===== src/rtl/ifetch_pkg.sv =====
// Shared types and constants for the instruction fetch front end.
package ifetch_pkg;

  localparam int unsigned IF_ADDR_W   = 32;
  localparam int unsigned IF_DATA_W   = 32;
  localparam int unsigned INSTR_BYTES = 4;
  localparam logic [IF_ADDR_W-1:0] IF_RESET_PC = 32'h0000_0000;

  typedef enum logic [1:0] {
    IDLE = 2'd0,
    REQ  = 2'd1,
    WAIT = 2'd2,
    DROP = 2'd3
  } ifetch_state_e;

  typedef struct packed {
    logic [IF_ADDR_W-1:0] pc;
    logic [IF_DATA_W-1:0] data;
  } ifetch_entry_t;

endpackage


===== src/rtl/fetch_queue.sv =====
// Small synchronous FIFO holding fetched {pc, data} entries; flush wins over push/pop.
module fetch_queue #(
  parameter int unsigned DEPTH = 2,
  parameter int unsigned WIDTH = 64
) (
  input  logic                       clk,
  input  logic                       rst_n,
  input  logic                       i_flush,
  input  logic                       i_push,
  input  logic [WIDTH-1:0]           i_data,
  input  logic                       i_pop,
  output logic [WIDTH-1:0]           o_data,
  output logic [$clog2(DEPTH+1)-1:0] o_count
);

  localparam int unsigned PTR_W = $clog2(DEPTH);
  localparam int unsigned CNT_W = $clog2(DEPTH + 1);

  logic [WIDTH-1:0] r_mem [DEPTH];
  logic [PTR_W-1:0] r_wr_ptr;
  logic [PTR_W-1:0] r_rd_ptr;
  logic [CNT_W-1:0] r_count;
  logic             w_pop;
  logic             w_push;

  // Pop needs an entry; a push into a full queue is only legal alongside a pop.
  assign w_pop  = i_pop && (r_count != '0);
  assign w_push = i_push && ((r_count != CNT_W'(DEPTH)) || w_pop);

  always_ff @(posedge clk or negedge rst_n) begin
    if (!rst_n) begin
      for (int unsigned i = 0; i < DEPTH; i++) r_mem[i] <= '0;
      r_wr_ptr <= '0;
      r_rd_ptr <= '0;
      r_count  <= '0;
    end else if (i_flush) begin
      r_wr_ptr <= '0;
      r_rd_ptr <= '0;
      r_count  <= '0;
    end else begin
      if (w_push) begin
        r_mem[r_wr_ptr] <= i_data;
        r_wr_ptr        <= r_wr_ptr + PTR_W'(1);
      end
      if (w_pop) r_rd_ptr <= r_rd_ptr + PTR_W'(1);
      case ({w_push, w_pop})
        2'b10:   r_count <= r_count + CNT_W'(1);
        2'b01:   r_count <= r_count - CNT_W'(1);
        default: ;
      endcase
    end
  end

  assign o_data  = r_mem[r_rd_ptr];
  assign o_count = r_count;

endmodule


===== src/rtl/instr_fetch.sv =====
// Instruction fetch: PC, one-outstanding request FSM with credit flow control, redirect flush.
// Optional IFETCH_MISALIGN_TRAP_EN: misaligned redirect raises sticky fetch_misaligned and halts fetch.
module instr_fetch
  import ifetch_pkg::*;
#(
  parameter int unsigned            ADDR_W   = IF_ADDR_W,
  parameter int unsigned            DATA_W   = IF_DATA_W,
  parameter logic [ADDR_W-1:0]      RESET_PC = ADDR_W'(IF_RESET_PC),
  parameter int unsigned            Q_DEPTH  = 2
) (
  input  logic              clk,
  input  logic              reset,
  output logic              imem_req_valid,
  input  logic              imem_req_ready,
  output logic [ADDR_W-1:0] imem_req_addr,
  input  logic              imem_rsp_valid,
  input  logic [DATA_W-1:0] imem_rsp_data,
  input  logic              redirect_valid,
  input  logic [ADDR_W-1:0] redirect_pc,
  output logic              inst_valid,
  output logic [DATA_W-1:0] inst_data,
  output logic [ADDR_W-1:0] inst_pc,
  input  logic              inst_ready
`ifdef IFETCH_MISALIGN_TRAP_EN
  , output logic            fetch_misaligned
`endif
);

  localparam int unsigned CNT_W = $clog2(Q_DEPTH + 1);

  ifetch_state_e     r_state;
  ifetch_state_e     w_state_nxt;
  ifetch_state_e     w_resume;
  logic [ADDR_W-1:0] r_pc;
  logic [ADDR_W-1:0] w_pc_nxt;
  logic [ADDR_W-1:0] r_req_pc;
  logic              r_req_valid;
  logic              w_hs;
  logic              w_pop;
  logic              w_push;
  logic              w_flush;
  logic              w_outstanding;
  logic              w_credit;
  logic              w_credit_after;
  logic              w_trap;
  logic              w_trap_nxt;
  logic [CNT_W-1:0]  w_count;
  ifetch_entry_t     w_push_entry;
  ifetch_entry_t     w_head;

  assign w_hs          = r_req_valid & imem_req_ready;
  assign w_pop         = inst_valid & inst_ready;
  assign w_outstanding = (r_state == WAIT) || (r_state == DROP);
  assign w_credit       = (32'(w_count) + 32'(w_outstanding)) < Q_DEPTH;
  assign w_credit_after = (32'(w_count) + 32'd1 - 32'(w_pop)) < Q_DEPTH;
  assign w_resume       = w_trap_nxt ? IDLE : REQ;

`ifdef IFETCH_MISALIGN_TRAP_EN
  logic r_trap;

  assign w_trap_nxt = r_trap | (redirect_valid & (redirect_pc[1:0] != 2'b00));

  always_ff @(posedge clk or negedge reset) begin
    if (!reset) r_trap <= 1'b0;
    else        r_trap <= w_trap_nxt;
  end

  assign w_trap           = r_trap;
  assign fetch_misaligned = r_trap;
`else
  assign w_trap     = 1'b0;
  assign w_trap_nxt = 1'b0;
`endif

  // Next state, PC and queue control; a redirect overrides the normal flow.
  always_comb begin
    w_state_nxt = r_state;
    w_pc_nxt    = r_pc;
    w_push      = 1'b0;
    w_flush     = 1'b0;
    case (r_state)
      IDLE: if (w_credit && !w_trap) w_state_nxt = REQ;
      REQ: begin
        if (w_hs) begin
          w_state_nxt = WAIT;
          w_pc_nxt    = r_pc + ADDR_W'(INSTR_BYTES);
        end
      end
      WAIT: begin
        if (imem_rsp_valid) begin
          w_push      = 1'b1;
          w_state_nxt = w_credit_after ? REQ : IDLE;
        end
      end
      DROP:    if (imem_rsp_valid) w_state_nxt = w_trap ? IDLE : REQ;
      default: w_state_nxt = IDLE;
    endcase
    if (redirect_valid) begin
      w_flush  = 1'b1;
      w_push   = 1'b0;
      w_pc_nxt = redirect_pc & ~ADDR_W'(3);
      case (r_state)
        REQ:     w_state_nxt = w_hs ? DROP : w_resume;
        WAIT:    w_state_nxt = imem_rsp_valid ? w_resume : DROP;
        DROP:    w_state_nxt = imem_rsp_valid ? w_resume : DROP;
        default: w_state_nxt = w_resume;
      endcase
    end
  end

  always_ff @(posedge clk or negedge reset) begin
    if (!reset) begin
      r_state     <= IDLE;
      r_pc        <= RESET_PC;
      r_req_pc    <= RESET_PC;
      r_req_valid <= 1'b0;
    end else begin
      r_state     <= w_state_nxt;
      r_pc        <= w_pc_nxt;
      r_req_valid <= (w_state_nxt == REQ);
      if (w_hs) r_req_pc <= r_pc;
    end
  end

  assign w_push_entry.pc   = IF_ADDR_W'(r_req_pc);
  assign w_push_entry.data = IF_DATA_W'(imem_rsp_data);

  fetch_queue #(
    .DEPTH (Q_DEPTH),
    .WIDTH ($bits(ifetch_entry_t))
  ) u_queue (
    .clk     (clk),
    .rst_n   (reset),
    .i_flush (w_flush),
    .i_push  (w_push),
    .i_data  (w_push_entry),
    .i_pop   (w_pop),
    .o_data  (w_head),
    .o_count (w_count)
  );

  assign imem_req_valid = r_req_valid;
  assign imem_req_addr  = r_pc;
  assign inst_valid     = (w_count != '0);
  assign inst_pc        = ADDR_W'(w_head.pc);
  assign inst_data      = DATA_W'(w_head.data);

endmodule


===== config.mk =====
export PLATFORM = ihp-sg13g2
export DESIGN_NAME = instr_fetch
export DESIGN_NICKNAME = d
export VERILOG_FILES = /design/src/rtl/ifetch_pkg.sv /design/src/rtl/fetch_queue.sv /design/src/rtl/instr_fetch.sv
export SDC_FILE = /design/constraint.sdc
export NUM_CORES = 1
export LEC_CHECK = 0
export BUFFER_PORTS_ARGS = -buffer_cell sg13g2_buf_2
export CAP_MARGIN = 20
export CORE_UTILIZATION = 45
export CTS_CLUSTER_DIAMETER = 80
export DETAILED_ROUTE_END_ITERATION = 16
export PLACE_DENSITY = 0.69
export SETUP_SLACK_MARGIN = 0.1
export SLEW_MARGIN = 20
export SYNTH_ARGS = -nofsm -noshare
export SYNTH_HDL_FRONTEND = slang
export SYNTH_SLANG_ARGS = --single-unit
export TNS_END_PERCENT = 10

===== constraint.sdc =====
create_clock -name clk -period 2.7 [get_ports clk]
set_input_delay 0.135 -clock clk [delete_from_list [all_inputs] [get_ports clk]]
set_output_delay 0.135 -clock clk [all_outputs]
set_load 0.005 [all_outputs]

===== ihp-sg13g2_excerpts/config.mk =====
# From ihp-sg13g2/config.mk (excerpt)
# A value set with ?= is a default, which the design's own settings replace.
export DONT_USE_CELLS += \
sg13g2_lgcp_1 \
sg13g2_sighold \
sg13g2_slgcp_1 \
sg13g2_dfrbp_2
export MIN_ROUTING_LAYER    ?= Metal2
export MAX_ROUTING_LAYER    ?= Metal5

===== ihp-sg13g2_excerpts/tech.lef =====
# From ihp-sg13g2/lef/sg13g2_tech.lef (excerpt)
LAYER Metal2
  TYPE ROUTING ;
  DIRECTION VERTICAL ;
  PITCH 0.48 ;
  WIDTH 0.20 ;
END Metal2
LAYER Metal3
  TYPE ROUTING ;
  DIRECTION HORIZONTAL ;
  PITCH 0.42 ;
  WIDTH 0.20 ;
END Metal3
LAYER Metal4
  TYPE ROUTING ;
  DIRECTION VERTICAL ;
  PITCH 0.48 ;
  WIDTH 0.20 ;
END Metal4
LAYER Metal5
  TYPE ROUTING ;
  DIRECTION HORIZONTAL ;
  PITCH 0.42 ;
  WIDTH 0.20 ;
END Metal5
# From ihp-sg13g2/lef/sg13g2_stdcell.lef (excerpt)
SITE CoreSite
  CLASS CORE ;
  SIZE 0.48 BY 3.78 ;
END CoreSite

===== ihp-sg13g2_excerpts/setRC.tcl =====
# From ihp-sg13g2/setRC.tcl (excerpt)
# Resistance in kohm and capacitance in pF, per um of wire. Final timing uses extracted values instead.
set_layer_rc -layer Metal2 -resistance 2.53519E-03 -capacitance 1.69121E-04
set_layer_rc -layer Metal3 -resistance 1.54329E-03 -capacitance 1.82832E-04
set_layer_rc -layer Metal4 -resistance 6.31424E-04 -capacitance 1.66454E-04
set_layer_rc -layer Metal5 -resistance 6.84051E-04 -capacitance 8.57431E-05
set_wire_rc -signal -resistance 2.07259E-03 -capacitance 1.73072E-04
set_wire_rc -clock -resistance 2.48603E-03 -capacitance 1.44812E-04

===== ihp-sg13g2_excerpts/cells.lib =====
/* Parts of the Liberty data used for synthesis and timing (excerpt, values as in the source).
   Cells: for some kinds of gate, the type with the most total area after synthesis of run 1. It
   also covers part of the worst setup path after synthesis of run 1. Delay tables are given for
   some arcs of that path, cut to the rows and columns near its slews and loads. Where several
   tables fit an arc's edges, the slowest sets its delay; tables that set no delay on this path are
   left out. Further tables are examples, with their first few index points only. Everything else is
   left out. */
/* ihp-sg13g2/lib/sg13g2_stdcell_typ_1p20V_25C.lib */
library (sg13g2_stdcell_typ_1p20V_25C) {
  delay_model : table_lookup;
  capacitive_load_unit (1,pf);
  leakage_power_unit : "1pW";
  time_unit : "1ns";
  voltage_unit : "1V";
  nom_temperature : 25;
  nom_voltage : 1.2;
  operating_conditions (sg13g2_stdcell_typ_1p20V_25C) {
    process : 1;
    temperature : 25;
    voltage : 1.2;
  }
  lu_table_template (TIMING_DELAY_7x7ds1) {
    variable_1 : input_net_transition;
    variable_2 : total_output_net_capacitance;
  }
  power_lut_template (passive_POWER_7x1ds1) {
    variable_1 : input_transition_time;
  }
  cell (sg13g2_a21o_1) {
    area : 12.7008;
    pin (X) {
      direction : "output";
      function : "((A1*A2)+B1)";
      max_capacitance : 0.3;
      timing () {
        related_pin : "B1";
        timing_sense : positive_unate;
        timing_type : combinational;
        when : "(A1 * !A2)";
        cell_fall (TIMING_DELAY_7x7ds1) {
          index_1 ("0.0186, 0.0966, 0.174");
          index_2 ("0.001, 0.0234, 0.039");
          values ( \
            "0.0901402, 0.154753, 0.190701", \
            "0.12255, 0.187535, 0.223801", \
            "0.146158, 0.212662, 0.249121" \
          );
        }
      }
    }
    pin (A1) {
      direction : "input";
      capacitance : 0.00271758;
      rise_capacitance : 0.00270998;
      fall_capacitance : 0.00272519;
    }
    pin (A2) {
      direction : "input";
      capacitance : 0.00280734;
      rise_capacitance : 0.00285139;
      fall_capacitance : 0.00276328;
    }
    pin (B1) {
      direction : "input";
      capacitance : 0.00263163;
      rise_capacitance : 0.00269596;
      fall_capacitance : 0.00256731;
    }
  }
  cell (sg13g2_and4_1) {
    area : 14.5152;
    pin (X) {
      direction : "output";
      function : "(A*B*C*D)";
      max_capacitance : 0.3;
      timing () {
        related_pin : "C";
        timing_sense : positive_unate;
        timing_type : combinational;
        cell_rise (TIMING_DELAY_7x7ds1) {
          index_1 ("0.0186, 0.0966, 0.174, 0.3294");
          index_2 ("0.001, 0.0234");
          values ( \
            "0.135677, 0.218892", \
            "0.163985, 0.247489", \
            "0.185561, 0.270213", \
            "0.219531, 0.307341" \
          );
        }
      }
    }
    pin (A) {
      direction : "input";
      capacitance : 0.00236977;
      rise_capacitance : 0.0023564;
      fall_capacitance : 0.00238314;
    }
    pin (B) {
      direction : "input";
      capacitance : 0.00249579;
      rise_capacitance : 0.00253026;
      fall_capacitance : 0.00246131;
    }
    pin (C) {
      direction : "input";
      capacitance : 0.00249119;
      rise_capacitance : 0.00253497;
      fall_capacitance : 0.00244741;
    }
    pin (D) {
      direction : "input";
      capacitance : 0.00249915;
      rise_capacitance : 0.00255237;
      fall_capacitance : 0.00244592;
    }
  }
  cell (sg13g2_dfrbpq_1) {
    area : 48.9888;
    cell_leakage_power : 510.516;
    pin (Q) {
      direction : "output";
      function : "IQ";
      max_capacitance : 0.3;
    }
    pin (CLK) {
      direction : "input";
      capacitance : 0.00276968;
      rise_capacitance : 0.00296935;
      fall_capacitance : 0.00253673;
      internal_power () {
        rise_power (passive_POWER_7x1ds1) {
          index_1 ("0.0186, 0.0966");
          values ( \
            "0.0110468, 0.0106605" \
          );
        }
      }
    }
    pin (D) {
      direction : "input";
      capacitance : 0.00141962;
      rise_capacitance : 0.00140953;
      fall_capacitance : 0.00142972;
    }
    pin (RESET_B) {
      direction : "input";
      capacitance : 0.00508666;
      rise_capacitance : 0.00509659;
      fall_capacitance : 0.00507838;
    }
    ff (IQ,IQN) {
      clear : "RESET_B'";
      clocked_on : "CLK";
      next_state : "D";
    }
  }
  cell (sg13g2_mux2_1) {
    area : 18.144;
    cell_leakage_power : 246.339;
    pin (X) {
      direction : "output";
      function : "(!S*A0)+(S*A1)";
      max_capacitance : 0.3;
      timing () {
        related_pin : "S";
        timing_sense : negative_unate;
        timing_type : combinational;
        when : "(A0 * !A1)";
        cell_fall (TIMING_DELAY_7x7ds1) {
          index_1 ("0.0186, 0.0966");
          index_2 ("0.001, 0.0234");
          values ( \
            "0.138607, 0.204684", \
            "0.171992, 0.237997" \
          );
        }
      }
    }
    pin (A0) {
      direction : "input";
      capacitance : 0.00278055;
      rise_capacitance : 0.00282301;
      fall_capacitance : 0.00273808;
    }
    pin (A1) {
      direction : "input";
      capacitance : 0.00288461;
      rise_capacitance : 0.0029269;
      fall_capacitance : 0.00284232;
    }
    pin (S) {
      direction : "input";
      capacitance : 0.00505031;
      rise_capacitance : 0.00509659;
      fall_capacitance : 0.00500403;
    }
  }
  cell (sg13g2_nand4_1) {
    area : 10.8864;
    pin (Y) {
      direction : "output";
      function : "!(A*B*C*D)";
      max_capacitance : 0.3;
      timing () {
        related_pin : "C";
        timing_sense : negative_unate;
        timing_type : combinational;
        cell_fall (TIMING_DELAY_7x7ds1) {
          index_1 ("0.0186, 0.0966");
          index_2 ("0.001, 0.0234");
          values ( \
            "0.0791897, 0.257114", \
            "0.10484, 0.287102" \
          );
        }
      }
    }
    pin (A) {
      direction : "input";
      capacitance : 0.00287103;
      rise_capacitance : 0.00290247;
      fall_capacitance : 0.00283958;
    }
    pin (B) {
      direction : "input";
      capacitance : 0.00301034;
      rise_capacitance : 0.00310698;
      fall_capacitance : 0.00291369;
    }
    pin (C) {
      direction : "input";
      capacitance : 0.00302907;
      rise_capacitance : 0.00313842;
      fall_capacitance : 0.00291972;
    }
    pin (D) {
      direction : "input";
      capacitance : 0.00299934;
      rise_capacitance : 0.00312127;
      fall_capacitance : 0.00287742;
    }
  }
  cell (sg13g2_nor3_1) {
    area : 9.072;
    pin (Y) {
      direction : "output";
      function : "!(A+B+C)";
      max_capacitance : 0.3;
      timing () {
        related_pin : "C";
        timing_sense : negative_unate;
        timing_type : combinational;
        cell_rise (TIMING_DELAY_7x7ds1) {
          index_1 ("0.0966, 0.174");
          index_2 ("0.001, 0.0234");
          values ( \
            "0.079928, 0.28532", \
            "0.0963977, 0.315647" \
          );
        }
      }
    }
    pin (A) {
      direction : "input";
      capacitance : 0.00301098;
      rise_capacitance : 0.00297013;
      fall_capacitance : 0.00305182;
    }
    pin (B) {
      direction : "input";
      capacitance : 0.00302226;
      rise_capacitance : 0.00301265;
      fall_capacitance : 0.00303188;
    }
    pin (C) {
      direction : "input";
      capacitance : 0.00289876;
      rise_capacitance : 0.00297618;
      fall_capacitance : 0.00282134;
    }
  }
  cell (sg13g2_xor2_1) {
    area : 14.5152;
    cell_leakage_power : 184.817;
    pin (X) {
      direction : "output";
      function : "(A^B)";
      max_capacitance : 0.3;
    }
    pin (A) {
      direction : "input";
      capacitance : 0.00574527;
      rise_capacitance : 0.00581365;
      fall_capacitance : 0.00567688;
    }
    pin (B) {
      direction : "input";
      capacitance : 0.00513561;
      rise_capacitance : 0.00521677;
      fall_capacitance : 0.00505445;
    }
  }
}

* Word level (Yosys, flattened, before mapping)
Index checks and enable logic that the tools add are counted.
** Operators by class
- Add/sub/neg operators :: 8
- Multipliers :: 0
- Divide/modulo/power cells :: 0
- Magnitude comparators :: 5
- Equal/unequal tests :: 7
- Shift operators :: 0
- Mux-type cells :: 29
- Bitwise gates (word level) :: 5
- Reduce and logical (&&, ||, !) cells :: 15
** Operators by type and width (count)
- $mux 64 :: 4
- $bwmux 128 :: 1
- $mux 32 :: 3
- $demux 64 s1 :: 1
- $add 32x3->32 const B :: 1
- $lt 32x2->1 const B :: 1
- $mux 2 :: 8
- $reduce_bool 2->1 :: 5
- $mux 1 :: 9
- $pmux 2 s2 :: 2
- $pmux 2 s4 :: 1
- $eq 2x1->1 const B :: 3
- $eq 2x2->1 const B :: 3
- $ge 2x2->1 const B :: 2
- $not 1->2 :: 2
- $reduce_and 2->1 :: 2
- $sub 3x1->4 :: 1
- $add 2x1->3 :: 1
- $add 2x1->3 const B :: 1
- $logic_and 1x1->1 :: 3
- $lt 3x2->1 const B :: 1
- $reduce_bool 3->1 :: 1
- $add 1x1->1 const B :: 2
- $add 2x1->2 const B :: 1
- other kinds (8) :: 10
** Storage, ports and cells
- Flip-flop bits (word level) :: 199
- Latch bits :: 0
- Memory bits (writable) :: 0
- Memory bits (read-only) :: 0
- Word-level logic and storage cells :: 78
- Memories :: 0

* Logic depth before layout (Yosys ltp)
Gate-level depths: netlist of run 1.
- Word-level depth :: 9
- Depth in mapped cells :: 7
- Depth with buffers taken out :: 5

* Cells and area by module
Synthesis of run 1 repeated with hierarchy kept, for this count alone.
** Unflattened totals
- Cells, all modules :: 644
- Area, all modules :: 16075.5 µm²
** By module, submodules not included
- fetch_queue :: instances 1, cells each 369, area each 10681.4 µm²
- instr_fetch :: instances 1, cells each 275, area each 5394.2 µm²

* Worst setup path before layout of run 1
Ideal clock, no wire load.
- Path type :: register -> register
- Start point :: register r_pc[8] (netlist: imem_req_addr[8])
- End point :: register r_pc[29] (netlist: imem_req_addr[29])
- Setup time :: 0.119 ns
- Arrival time :: 1.047 ns
- Data required time :: 2.581 ns
- Setup slack :: 1.534 ns
- Stages on the path, launching flop included :: 7
- Path through :: dfrbpq_1 > nand4_1 > nor3_1 > and4_1 > buf_4 > mux2_1 > a21o_1
** On the way
- Cells in the longest elaborated chain, start to end :: 4
** RTL lines
- from (decl) :: RTL line instr_fetch.sv:34 : logic [ADDR_W-1:0] r_pc;
- from (signal assigned) :: RTL line instr_fetch.sv:119 : r_pc <= w_pc_nxt;
- $add 32x3->32 :: RTL line instr_fetch.sv:86 : w_pc_nxt = r_pc + ADDR_W'(INSTR_BYTES);
- $mux 32 :: RTL line instr_fetch.sv:84 : if (w_hs) begin
- $mux 32 :: RTL line instr_fetch.sv:81 : case (r_state)
- $mux 32 :: RTL line instr_fetch.sv:98 : if (redirect_valid) begin
No other way between the ends. The select of a mux whose other input is x is not followed.
A chain may end at the register's enable or synchronous reset.

* Worst setup path in the final report of run 1
- Start point :: register r_state[1]
- End point :: register u_queue.r_mem[23] in the netlist's numbering
** On the way
- Cells in the longest elaborated chain, start to end :: 5
** RTL lines
- from (decl) :: RTL line instr_fetch.sv:31 : ifetch_state_e r_state;
- from (signal assigned) :: RTL line instr_fetch.sv:118 : r_state <= w_state_nxt;
- $eq 2x2->1 :: RTL line instr_fetch.sv:81
- $mux 1 :: RTL line instr_fetch.sv:81
- $mux 1 :: RTL line instr_fetch.sv:98
- $logic_and 1x1->1 :: RTL line fetch_queue.sv:28 : assign w_push = i_push && ((r_count != CNT_W'(DEPTH)) || w_pop);
- $reduce_and 2->1 (no line)
- to (signal, indexed assignment) :: RTL line fetch_queue.sv:42 : r_mem[r_wr_ptr] <= i_data;
- to (decl) :: RTL line fetch_queue.sv:19 : logic [WIDTH-1:0] r_mem [DEPTH];
No other way between the ends.

* Cells and area after synthesis of run 1, for the excerpt's cell types
** Instances and area
- dfrbpq_1 :: count 191, area of all instances 9356.9 µm²
- mux2_1 :: count 216, area of all instances 3919.1 µm²
- xor2_1 :: count 19, area of all instances 275.8 µm²
- nand4_1 :: count 15, area of all instances 163.3 µm²
- and4_1 :: count 4, area of all instances 58.1 µm²
- nor3_1 :: count 5, area of all instances 45.4 µm²
- a21o_1 :: count 2, area of all instances 25.4 µm²
- types not in the excerpt (28) :: count 193, area of all instances 1968.5 µm²
- total :: count 645, area of all instances 15812.4 µm²

* Cell delays on the worst setup path before layout of run 1
Ideal clock, no wire load.
** Start of the path
- Path type :: register -> register
- Clock arrival at the launching flip-flop :: 0.0000 ns
** Arcs
- dfrbpq_1 :: arc CLK to Q, transitions rise to rise, input transition 0.0000 ns, fanout 5, load capacitance 0.0197 pF, arc delay 0.2016 ns
- nand4_1 :: arc C to Y, transitions rise to fall, input transition 0.0888 ns, fanout 3, load capacitance 0.0105 pF, arc delay 0.1796 ns
- nor3_1 :: arc C to Y, transitions fall to rise, input transition 0.1571 ns, fanout 2, load capacitance 0.0056 pF, arc delay 0.1376 ns
- and4_1 :: arc C to X, transitions rise to rise, input transition 0.1285 ns, fanout 1, load capacitance 0.0039 pF, arc delay 0.1836 ns
- buf_4 :: arc A to X, transitions rise to rise, input transition 0.0431 ns, fanout 5, load capacitance 0.0166 pF, arc delay 0.0968 ns
- mux2_1 :: arc S to X, transitions rise to fall, input transition 0.0349 ns, fanout 1, load capacitance 0.0026 pF, arc delay 0.1502 ns
- a21o_1 :: arc B1 to X, transitions fall to fall, input transition 0.0348 ns, fanout 1, load capacitance 0.0014 pF, arc delay 0.0981 ns
** At the end point
- Arrival time :: 1.0474 ns
- Data required time :: 2.5811 ns
- Setup slack :: 1.5337 ns

==> metrics.md, run 1 <==
| Metric | Value |
|---|---|
| H-tree Lvls | 5 |
| Synthesized area divided by synthesized cell count | 24.5 um^2 |
| Area of the die | 49500 um^2 |
| Cell taking the most area after synthesis | sg13g2_dfrbpq_1 |
| Number of max-cap violations | 0 |
| Worst IR Drop VDD | 0.00475 V |
| Crit Path Category | reg -> reg |
| Detailed Route Iter0 Violations | 261 |
| Number of port buffers | 161 |
| Top-area cell type share of the netlist area | 59.2% |
| Setup TNS after final layout | 0 ns |
| Post-synthesis cell type count | 35 |
| Setup repair after global routing missed its margin | false |
| Number of global-route vias before repair | 6672 |
| Compound-cell area share of the yosys netlist | 2.32% |
| WHS | 0.0301 ns |
| Worst Path Required | 2.95 ns |
| Clock root buffer | sg13g2_buf_8 |
| Worst slew margin relative to its limit | 77.5% |
| Max Freq | 563 MHz |
| FF+latch count, synth | 191 |
| Power density of the placed cells | 439 nW/um^2 |
| Largest stage delay on the critical path | 0.51 ns |
| Via count | 5888 |
| Remaining antenna violation count after routing | 0 |
| Violations in the final reports | max-fanout violations |
| DR pass1 iterations | 4 |
| Number of buffers and inverters on the critical path | 2 |
| Pin count of the biggest net entering global routing | 17 |
| Fraction of layout cells with a size suffix above 1 | 23.4% |
| Worst reg2reg startpoint | r_state[1]$_DFF_PN0_ |
| Sinks on the clock net | 191 |
| Number of design rule violations left after detail routing | 0 |
| Reg2reg path depth | 6 |
| Global router's overall resource usage | 8.40% |
| Layout overhead on the synthesized area | 25.6% |
| Average detailed-routed wire length per instance | 32.2 um |
| Data arrival time of the worst path | 2.03 ns |
| Final wirelength | 30800 um |
| Taps Inserted | 0 |
| Endpoints failing hold | 0 |
| Core Area | 34600 um^2 |
| Mux contribution to synthesized area | 24.9% |
| Setup slack of the worst register-to-register path | 0.92 ns |
| Largest family of logic cells by synthesized area | multiplexers |
| Count of cells resized by post-cts repair | 0 |
| Cell breakdown of the critical path | nand3b_1 -> a21oi_2 -> nand3_1 -> buf_4 -> buf_1 -> mux2_1 |
| Minimum clock period | 1.78 ns |
| Total leakage power | 1090 nW |
| Slowest cell on the critical path | sg13g2_nand3_1 |
| Final worst-path setup slack | 0.924 ns |
| Pin slew with the least headroom to its limit | 0.563 ns |
| Later-pin clock latency in the skew report | 0.37 ns |
| Number of rows created at floorplan | 49 |
| Final setup violating endpoints | 0 |
| Syn. warnings | 1 |
| Die width | 222 um |
| Die H | 222 um |
| Worst r2r dst | u_queue.r_mem[23]$_DFFE_PN0P_ |
| Avg Vias per Cell | 6.16 |
| Hold buffer count at CTS | 63 |
| GRT overflow | 0 |
| Simple-gate share of the synthesized area | 7.24% |
| Cell count after synthesis | 645 |
| Cts bufs inserted | 49 |
| Number of antenna violations at the first check in global routing | 0 |
| Clock-pin slew of the registers on the worst-case setup and hold paths | 0.03 ns |
| Run status | finished, violations left |
| Initial Util | 45.7% |
| Post-CTS Repair Setup Buffers | 0 |
| Final Max Tran Viols | 0 |
| Post-DP HPWL | 22800 um |
| Max-fanout violation count | 1 |
| Top FF cell, synth | sg13g2_dfrbpq_1 |
| Max Buffers Root-to-Sink | 3 |
| Clock tree from TritonCTS | built |
| Path class of the lowest-slack min-delay path | in -> async |
| Number of diodes added for antenna fixing | 0 |
| Leading post-synthesis cells by cell area | sg13g2_dfrbpq_1, sg13g2_mux2_1, sg13g2_xor2_1 |
| Top Ports | 168 |
| Delay-heaviest family, CP | simple AND/OR/NAND/NOR gates |
| Layout Skew | 0.00489 ns |
| First-pass GRT wire length | 47900 um |
| Synthesized area | 15800 um^2 |
| Routability cong. | 0.528 |
| Fraction of the yosys area taken by sequential cells | 59.2% |
| Number of nets in the finished design | 1027 |
| Critical Path Sink Type | flop |
| Xor-xnor portion of the synthesized cell area | 2.57% |
| Final Cycle Share | 65.8% |
| Crit-path max FO | 8 |
| Pre-CTS WS | 0.846 ns |
| Kind of launch point of the worst setup path | flop |
cells by family after synthesis:
kind of cell              count (synthesis)
xor gates and xnor gates                 28
buffers and inverters                    50
DFF                                     191
other                                     1
and+or+nand+nor                         120
AOI/OAI and AO/OA                        38
muxes                                   217
sequential cells by signal (all words and copies together), names as in the netlist:
| signal | flops |
|---|---|
| imem_req_addr | 30 |
| u_queue.o_count | 2 |
| r_req_pc | 30 |
| u_queue.r_wr_ptr | 1 |
| u_queue.r_rd_ptr | 1 |
| u_queue.r_mem | 124 |
| imem_req_valid | 1 |
| r_state | 2 |
report_power, final:
part	switching, mW	internal, mW
Combinational	0.427	0.737
Clock	0.867	1.76
Sequential	0.273	4.66
Yosys cell counts (3+ instances only):
master           count
sg13g2_xor2_1       19
sg13g2_buf_4        15
sg13g2_inv_1         7
sg13g2_nand4_1      15
sg13g2_a21oi_1       3
sg13g2_dfrbpq_1    191
sg13g2_buf_8         8
sg13g2_nand2b_1      3
sg13g2_xnor2_1       9
sg13g2_and4_1        4
sg13g2_and2_1        9
sg13g2_o21ai_1      29
sg13g2_nand3b_1      3
sg13g2_nor2_1        9
sg13g2_nor4_1        6
sg13g2_nor4_2        3
sg13g2_nand3_1      13
sg13g2_nor3_1        5
sg13g2_buf_1        19
sg13g2_nand2_1      36
sg13g2_mux2_1      216
sg13g2_nor2b_1       6
through the flow:
stage                     utilization [%]  power (mW)  cell area (um^2)  cells
after floorplan                         -        5.52             15800    648
after global placement               50.1        6.04             17300    843
after detailed placement             50.1        6.08             17300    843
after CTS                            57.4        8.77             19900    956
after global routing                 57.4        9.03             19900    956
final                                57.4        8.72             19900    956
placed cells by master, fill, tap and decap left out, types with 2 or more instances in the layout:
cell type / n
sg13g2_dfrbpq_1: 191
sg13g2_and2_1: 9
sg13g2_buf_4: 2
sg13g2_xor2_1: 19
sg13g2_nor3_2: 2
sg13g2_nor2_1: 9
sg13g2_buf_8: 33
sg13g2_buf_1: 73
sg13g2_nor4_2: 3
sg13g2_nor3_1: 5
sg13g2_nand4_1: 15
sg13g2_mux2_1: 216
sg13g2_a22oi_1: 2
sg13g2_buf_2: 163
sg13g2_and4_1: 4
sg13g2_a21o_1: 2
sg13g2_nand3_1: 13
sg13g2_nand2_1: 36
sg13g2_a21oi_1: 3
sg13g2_nor2_2: 2
sg13g2_xnor2_1: 9
sg13g2_tielo: 4
sg13g2_dlygate4sd3_1: 63
sg13g2_inv_1: 8
sg13g2_nor4_1: 6
sg13g2_o21ai_1: 29
sg13g2_nor2b_1: 6
sg13g2_nand3b_1: 3
sg13g2_nand2b_1: 3
sg13g2_buf_16: 16
final cells by class:
type,instances,area (um^2)
timing repair buffer,301,3070
sequential,191,9360
inverter,7,38.1
fill,1676,14700
clock inverter,1,5.44
multi-input combinational,403,5860
clock buffer,49,1500
tie,4,29.0
worst max path at each step:
stage	start	end	slack [ns]	cells after the start
final	r_state[1]$_DFF_PN0_	u_queue.r_mem[23]$_DFFE_PN0P_	0.92	6
after global routing	r_state[1]$_DFF_PN0_	u_queue.r_mem[23]$_DFFE_PN0P_	0.74	6
after CTS	r_state[1]$_DFF_PN0_	u_queue.r_mem[120]$_DFFE_PN0P_	0.87	7
after detailed placement	r_state[1]$_DFF_PN0_	u_queue.r_mem[23]$_DFFE_PN0P_	0.85	6
after global placement	r_state[1]$_DFF_PN0_	u_queue.r_mem[68]$_DFFE_PN0P_	0.93	7
after floorplan	imem_req_addr[8]$_DFFE_PN0P_	imem_req_addr[29]$_DFFE_PN0P_	1.53	6
metal layers:
layer   vias up  global-route usage [%]  wire (um)  part of all wire [%]
Metal2     2728                    21.0      16500                    54
Metal3       89                    13.0      13400                    44
Metal1     3071                       -          -                     -
Metal4        0                   0.479        835                   2.7
Metal5        -                       0          0                     0
Power figures use the tool's default switching activity.
==> run 2: changes to the inputs <==
clock period = 1.65 ns   (was 2.7 ns; I/O delays follow)
==> run 2 against run 1 <==
Via count is 2.1% higher. Non-clock buffer count is 12 higher. Clock power is 61% higher. Global-route usage is 0.17 points lower. First-iteration DRC count is 10% higher. Critical path type unchanged. Sequential cell count stayed put. Combinational power is 67% higher. Cell area is 0.99% higher. The run still ends with max-fanout violations unresolved. Critical path depth is 2 higher. Total power is 63% higher. Core utilization is 0.57 points higher.
==> metrics.md, run 2 (synthesis gave the netlist of run 1 again) <==
| Metric | Value |
|---|---|
| Number of nets in the finished design | 1039 (+1.2%) |
| Number of design rule violations left after detail routing | 0 (unchanged) |
| Pin slew with the least headroom to its limit | 0.270 ns (-0.293 ns) |
| Area of the die | 49500 um^2 (unchanged) |
| Delay-heaviest family, CP | buffers and inverters |
| First-pass GRT wire length | 47100 um (-1.7%) |
| GRT overflow | 0 (unchanged) |
| Final setup violating endpoints | 0 (unchanged) |
| Max Buffers Root-to-Sink | 3 (unchanged) |
| Violations in the final reports | max-fanout violations |
| Largest stage delay on the critical path | 0.20 ns (-0.31 ns) |
| H-tree Lvls | 5 (unchanged) |
| Power density of the placed cells | 710 nW/um^2 (+62%) |
| Endpoints failing hold | 0 (unchanged) |
| Die width | 222 um (unchanged) |
| Minimum clock period | 1.47 ns (-0.310 ns) |
| Total leakage power | 1090 nW (-0.62%) |
| Top library cells by usage in the layout, fill and taps aside | sg13g2_mux2_1, sg13g2_dfrbpq_1, sg13g2_buf_2, sg13g2_dlygate4sd3_1, sg13g2_buf_1 |
| Final Cycle Share | 88.8% (+23 points) |
| Avg Vias per Cell | 6.21 (+0.84%) |
| Fraction of layout cells with a size suffix above 1 | 24.6% (+1.2 points) |
| Critical Path Sink Type | flop |
| Number of port buffers | 161 (unchanged) |
| Average detailed-routed wire length per instance | 31.4 um (-2.5%) |
| Clock tree from TritonCTS | built |
| Number of max-cap violations | 0 (unchanged) |
| Sinks on the clock net | 191 (unchanged) |
| Filler-free cell count of the finished design | 968 (+1.3%) |
| Via count | 6012 (+2.1%) |
| Global router's overall resource usage | 8.23% (-0.17 points) |
| Clock root buffer | sg13g2_buf_8 |
| Top Ports | 168 (unchanged) |
| Initial Util | 45.7% (unchanged) |
| Cell count after placement | 850 (+0.83%) |
| Final wirelength | 30400 um (-1.2%) |
| Detailed Route Iter0 Violations | 287 (+10%) |
| Setup repair after global routing missed its margin | true |
| Data arrival time of the worst path | 1.71 ns (-0.32 ns) |
| Die H | 222 um (unchanged) |
| Layout Skew | 0.00426 ns (-0.000630 ns) |
| Slowest cell on the critical path | sg13g2_dfrbpq_1 |
| Max-fanout violation count | 1 (unchanged) |
| Max Freq | 682 MHz (+21%) |
| Number of rows created at floorplan | 49 (unchanged) |
| Largest register FFs | 124 (unchanged) |
| Register with the most flip-flops | u_queue.r_mem |
| Path class of the lowest-slack min-delay path | in -> reg |
| Final Max Tran Viols | 0 (unchanged) |
| Worst IR Drop VDD | 0.0117 V (+150%) |
| Worst Path Required | 1.90 ns (-1.05 ns) |
| Kind of launch point of the worst setup path | flop |
| Setup TNS after final layout | 0 ns (unchanged) |
| Number of global-route vias before repair | 6608 (-0.96%) |
| Layout overhead on the synthesized area | 26.8% |
| Worst slew margin relative to its limit | 89.2% (+12 points) |
| DR pass1 iterations | 4 (unchanged) |
| Pin count of the biggest net entering global routing | 17 (unchanged) |
| Core Area | 34600 um^2 (unchanged) |
| Crit Path Category | reg -> reg |
| Crit-path max FO | 7 (-1) |
| Run status | finished, violations left |
| Routability cong. | 0.523 (-0.87%) |
| Number of diodes added for antenna fixing | 0 (unchanged) |
| Count of fill cells added during filler insertion | 1668 (-0.48%) |
| Cell breakdown of the critical path | nand3b_1 -> a21oi_2 -> inv_1 -> nor3_2 -> buf_8 -> buf_1 -> buf_2 -> mux2_1 |
| Later-pin clock latency in the skew report | 0.37 ns (about the same) |
| Post-place instance area | 17400 um^2 (+0.64%) |
| Taps Inserted | 0 (unchanged) |
| Finished Cell Area | 20100 um^2 (+0.99%) |
| Number of antenna violations at the first check in global routing | 0 (unchanged) |
| Cts bufs inserted | 49 (unchanged) |
| Clock-pin slew of the registers on the worst-case setup and hold paths | 0.03 ns (about the same) |
| Remaining antenna violation count after routing | 0 (unchanged) |
| Most common cell after layout, fill and taps aside | sg13g2_mux2_1 |
| Number of buffers and inverters on the critical path | 4 (+2) |
| Post-DP HPWL | 23300 um (+2.1%) |
[run 2: cell count changes in the layout (fill, tap and decap cells not counted), moves of 3 or more]
| cell | previous run | this run |
|---|---|---|
| sg13g2_buf_1 | 73 | 67 |
| sg13g2_buf_2 | 163 | 174 |
| sg13g2_buf_8 | 33 | 36 |
| sg13g2_dlygate4sd3_1 | 63 | 68 |
[run 2: worst paths after layout]
path                                          start                             end  slack (ns)  cells past startpoint
hold reg to reg            r_req_pc[27]$_DFFE_PN0P_        r_req_pc[27]$_DFFE_PN0P_        0.30                      2
min in group asynchronous                     reset    imem_req_addr[3]$_DFFE_PN0P_        0.36                      2
setup reg to reg               r_state[1]$_DFF_PN0_   u_queue.r_mem[93]$_DFFE_PN0P_        0.18                      8
max in group asynchronous                     reset  u_queue.r_mem[102]$_DFFE_PN0P_        0.73                      5
setup / recovery               r_state[1]$_DFF_PN0_   u_queue.r_mem[93]$_DFFE_PN0P_        0.18                      8
hold / removal                       imem_req_ready            r_state[1]$_DFF_PN0_        0.17                      4
[run 2: per-stage QoR]
stage	util, %	power, mW	hold WS (ns)	setup WS [ns]
finish	58.0	14.2	0.174	0.184
global route	58.0	14.8	0.171	0.0868
CTS	58.0	14.3	0.151	0.162
detailed placement	50.4	9.98	0.252	0.191
global placement	50.4	9.90	0.248	0.259
floorplan	-	9.04	0.180	0.484
[run 2: report_power, final]
| group | total, mW | internal, mW | switching [mW] |
|---|---|---|---|
| registers | 8.06 | 7.62 | 0.441 |
| logic | 1.94 | 1.22 | 0.714 |
| clock network | 4.24 | 2.88 | 1.36 |
[run 2: worst reg2reg max path: stages (launching register included)]
cell and delay (ns):
sg13g2_dfrbpq_1 0.20, sg13g2_nand3b_1 0.14, sg13g2_a21oi_2 0.17, sg13g2_inv_1 0.07, sg13g2_nor3_2 0.13, sg13g2_buf_8 0.12, sg13g2_buf_1 0.15, sg13g2_buf_2 0.18
sg13g2_mux2_1 0.19
[run 2: repair_timing]
action	CTS	global route
endpoints found under the setup margin	27	12
setup buffers	0	0
gates cloned	0	0
hold buffers	68	0
resized for setup	1	1
hold endpoints to repair	99	0
[run 2: layout make-up]
type                       count  area (um^2)  area share [%]
sequential                   191         9360            46.7
multi-input combinational    403         5860            29.2
timing repair buffer         313         3260            16.3
clock buffer                  49         1500            7.50
inverter                       7         38.1           0.190
tie                            4         29.0           0.145
clock inverter                 1         5.44          0.0271
[run 2: layer usage]
| layer | vias up | share of wire, % | GRT usage (%) | wire length (um) |
|---|---|---|---|---|
| Metal5 | - | 0 | 0 | 0 |
| Metal4 | 0 | 1.9 | 0.151 | 570 |
| Metal3 | 84 | 45 | 13.2 | 13600 |
| Metal2 | 2831 | 53 | 20.3 | 16300 |
| Metal1 | 3097 | - | - | - |
==> run 3: changes to the inputs <==
--- a/config.mk
+++ b/config.mk
@@ -17,2 +17,3 @@
 export SYNTH_HDL_FRONTEND = slang
+export SYNTH_HIERARCHICAL = 1
 export SYNTH_SLANG_ARGS = --single-unit
--- a/constraint.sdc
+++ b/constraint.sdc
@@ -3,2 +3,2 @@
 set_output_delay 0.0825 -clock clk [all_outputs]
-set_load 0.005 [all_outputs]
+set_load 0.02 [all_outputs]
==> run 3 against run 2 <==
The flow still finishes with violations (max-fanout violations). Hold slack lost 0.071 ns. Die area is 1.4% higher. Critical path type unchanged. Combinational power grew 11%. Clock skew grew 0.0020 ns. Maximum frequency up 1.4%. First-iteration DRC count decreased by 23%. Non-clock buffer count up 9. Core utilization rose by 0.61 points. Critical endpoint is now imem_req_addr[27]$_DFFE_PN0P_. Clock-buffer cell count unchanged. Largest power group unchanged.
==> metrics.md, run 3 <==
| Metric | Value |
|---|---|
| DR pass1 iterations | 4 (unchanged) |
| Data arrival time of the worst path | 1.69 ns (-0.02 ns) |
| Switching power total | 2.81 mW (+11%) |
| Number of port buffers | 163 (+1.2%) |
| Fraction of layout cells with a size suffix above 1 | 25.6% (+0.97 points) |
| Pin slew with the least headroom to its limit | 0.376 ns (+0.105 ns) |
| Final wirelength | 29400 um (-3.3%) |
| Finished Cell Area | 20500 um^2 (+2.1%) |
| Max Freq | 692 MHz (+1.4%) |
| Crit Path Category | reg -> reg |
| Path class of the lowest-slack min-delay path | in -> reg |
| Avg Vias per Cell | 5.93 (-4.5%) |
| Largest stage delay on the critical path | 0.26 ns (+0.06 ns) |
| Cell with the most instances after synthesis | sg13g2_mux2_1 |
| Total leakage power | 1080 nW (about the same) |
| Hold path cells | 6 (+2) |
| Die H | 224 um (+0.70%) |
| Power density of the placed cells | 712 nW/um^2 (+0.24%) |
| H-tree Lvls | 5 (unchanged) |
| Average detailed-routed wire length per instance | 29.8 um (-5.1%) |
| Setup repair after global routing missed its margin | true |
| Via count | 5846 (-2.8%) |
| Clock share of power | 29.2% (-0.6 points) |
| Sinks on the clock net | 195 (+2.1%) |
| Reg2reg path depth | 6 (-2) |
| Internal cell power | 11.8 mW (+0.39%) |
| Cell taking the most area after synthesis | sg13g2_dfrbpq_1 |
| Worst slew margin relative to its limit | 85.0% (-4.2 points) |
| Pin count of the biggest net entering global routing | 17 (unchanged) |
| Detailed Route Iter0 Violations | 220 (-23%) |
| Combinational power share | 14.8% (+1.2 points) |
| Post-place instance area | 17800 um^2 (+2.2%) |
| Remaining antenna violation count after routing | 0 (unchanged) |
| Register with the most flip-flops | u_queue/r_mem |
| Delay-heaviest family, CP | simple AND/OR/NAND/NOR gates |
| Top-area cell type share of the netlist area | 59.4% (+0.25 points) |
| FF+latch count, synth | 195 (+2.1%) |
| Number of design rule violations left after detail routing | 0 (unchanged) |
| Number of max-cap violations | 0 (unchanged) |
| Minimum clock period | 1.45 ns (-0.0202 ns) |
| Taps Inserted | 0 (unchanged) |
| Top library cells by usage in the layout, fill and taps aside | sg13g2_mux2_1, sg13g2_dfrbpq_1, sg13g2_buf_2, sg13g2_dlygate4sd3_1, sg13g2_buf_1 |
| Number of diodes added for antenna fixing | 0 (unchanged) |
| Count of fill cells added during filler insertion | 1675 (+0.42%) |
| Worst Path Required | 1.89 ns (about the same) |
| Later-pin clock latency in the skew report | 0.37 ns (about the same) |
| Largest register FFs | 128 (+3.2%) |
| Final setup violating endpoints | 0 (unchanged) |
| Post-DP HPWL | 22900 um (-1.7%) |
| Critical path origin | imem_req_addr[6]$_DFFE_PN0P_ |
| Slowest cell on the critical path | sg13g2_nor4_2 |
| Cts bufs inserted | 49 (unchanged) |
| CP Depth | 6 (-2) |
| Crit-path max FO | 8 (+1) |
| Worst IR Drop VDD | 0.00570 V (-51%) |
| Global router's overall resource usage | 7.78% (-0.45 points) |
| Layout Skew | 0.00624 ns (+0.00199 ns) |
| Clock tree from TritonCTS | built |
| First-pass GRT wire length | 45800 um (-2.7%) |
| Core Area | 34900 um^2 (+1.0%) |
| Fraction of the yosys area taken by sequential cells | 59.4% (+0.25 points) |
| Leading post-synthesis cells by cell area | sg13g2_dfrbpq_1, sg13g2_mux2_1, sg13g2_xor2_1 |
| Most frequent cells after synthesis | sg13g2_mux2_1, sg13g2_dfrbpq_1, sg13g2_nand2_1 |
| Total power consumption of the routed design | 14.6 mW (+2.3%) |
| Critical Path Sink Type | flop |
| Max Buffers Root-to-Sink | 3 (unchanged) |
| Layout overhead on the synthesized area | 27.4% |
| Initial Util | 46.0% (+0.29 points) |
| Number of antenna violations at the first check in global routing | 0 (unchanged) |
| Cell breakdown of the critical path | nand2_1 -> nor4_2 -> buf_1 -> nand4_1 -> xor2_1 -> o21ai_1 |
| Number of buffers and inverters on the critical path | 1 (-3) |
| Worst reg2reg startpoint | imem_req_addr[6]$_DFFE_PN0P_ |
| Setup TNS after final layout | 0 ns (unchanged) |
| Synthesized area | 16100 um^2 (+1.7%) |
| Relative contribution of sequential cells to total power | 55.9% (-0.7 points) |
| Max-fanout violation count | 1 (unchanged) |
| Critical hold path startpoint | inst_ready |
| Top FF cell, synth | sg13g2_dfrbpq_1 |
| Syn. warnings | 4 (+3) |
| Number of global-route vias before repair | 6587 (-0.32%) |
| Metal4 wirelength from detailed routing | 317 um (-44%) |
| Number of nets in the finished design | 1055 (+1.5%) |
| Most common cell after layout, fill and taps aside | sg13g2_mux2_1 |
| Kind of launch point of the worst setup path | flop |
| Die width | 224 um (+0.70%) |
| Metal3 Routed Length | 13700 um (+1.2%) |
| Switch share | 19.3% (+1.6 points) |
| Routability cong. | 0.547 (+4.5%) |
| Top Ports | 168 (unchanged) |
| Clock-pin slew of the registers on the worst-case setup and hold paths | 0.03 ns (about the same) |
| Number of rows created at floorplan | 49 (unchanged) |
| Run status | finished, violations left |
| GRT overflow | 0 (unchanged) |
| Synthesized area divided by synthesized cell count | 25.0 um^2 (+1.8%) |
| Cell count after synthesis | 644 (-0.16%) |
| Violations in the final reports | max-fanout violations |
| Final Cycle Share | 87.6% (-1.2 points) |
| Final Max Tran Viols | 0 (unchanged) |
| Endpoints failing hold | 0 (unchanged) |
| Clock root buffer | sg13g2_buf_8 |
| Area of the die | 50200 um^2 (+1.4%) |
| Metal2 Wirelength | 15300 um (-5.7%) |
| Post-synthesis cell type count | 33 (-5.7%) |
-- run 3: changes by cell type in the layout (fill, tap and decap cells not counted), sizes merged, moves of 3 or more --
cell / delta
and3: +3
buf: +12
dfrbpq: +4
dlygate4sd3: -3
mux2: +4
nand2: +4
nand2b: +3
nor3: -3
nor4: -5
o21ai: +6
xnor2: -3
xor2: +3
-- run 3: layout make-up --
type / count / area (um^2) / share of cell area [%]
Sequential cell: 195 / 9550 / 46.7
Tie cell: 6 / 43.5 / 0.213
Clock buffer: 49 / 1500 / 7.35
Inverter: 5 / 27.2 / 0.133
Clock inverter: 3 / 16.3 / 0.0798
Multi-Input combinational cell: 406 / 5870 / 28.7
Timing Repair Buffer: 322 / 3450 / 16.9
-- run 3: power by group through the flow --
stage,combinational (mW),sequential [mW],clock [mW]
final,2.16,8.15,4.26
after global routing,2.33,8.24,4.54
after CTS,2.19,8.16,4.34
after detailed placement,2.08,8.22,0
after global placement,2.06,8.18,0
after floorplan,1.28,8.08,0
-- run 3: layer usage --
| layer | up-vias | part of all wire [%] | track usage [%] |
|---|---|---|---|
| Metal5 | - | 0 | 0 |
| Metal4 | 0 | 1.1 | 0.0521 |
| Metal3 | 50 | 47 | 13.1 |
| Metal2 | 2665 | 52 | 18.5 |
| Metal1 | 3131 | - | - |
-- run 3: what timing repair did --
action                                  4_1_cts  5_1_grt
hold buffers                                 65        0
endpoints found under the hold margin        99        0
setup buffers                                 0        2
resized for setup                             0       15
endpoints found under the setup margin        0      141
-- run 3: logic make-up (layout without fill, tap and decap cells) --
group / count (synthesis) / after routing / share of synthesized area (%)
muxes: 221 / 221 / 24.9
DFF: 195 / 195 / 59.4
buffers and inverters: 42 / 379 / 4.00
other: 1 / 6 / 0.0451
AOI/OAI and AO/OA: 43 / 43 / 2.51
xor gates and xnor gates: 28 / 28 / 2.53
and+or+nand+nor: 114 / 114 / 6.56
-- run 3: path summary, 6_finish.rpt --
path                                            endpoint  slack [ns]
min reg2reg                     r_req_pc[28]$_DFFE_PN0P_        0.30
min                         u_queue/r_rd_ptr$_DFFE_PN0P_        0.10
min in group asynchronous  imem_req_addr[28]$_DFFE_PN0P_        0.14
max in group asynchronous           r_state[0]$_DFF_PN0_        1.09
max                        imem_req_addr[27]$_DFFE_PN0P_        0.20
max reg2reg                imem_req_addr[27]$_DFFE_PN0P_        0.20
-- run 3: metrics by stage --
step           instances  util (%)  hold slack [ns]  setup WS [ns]
2_1_floorplan        649         -            0.173          0.266
3_3_place_gp         867      51.0            0.249          0.172
3_5_place_dp         867      51.0            0.252          0.102
4_1_cts              984      58.4           0.0779          0.103
5_1_grt              986      58.6            0.133         0.0898
6_report             986      58.6            0.103          0.204
-- run 3: worst reg2reg max path, delay by kind of cell, from the launching register on --
kind | cells | stage delay (ns)
flops | 1 | 0.25
compound gates | 1 | 0.09
buf+inv | 1 | 0.22
simple gates | 3 | 0.63
xor+xnor | 1 | 0.13
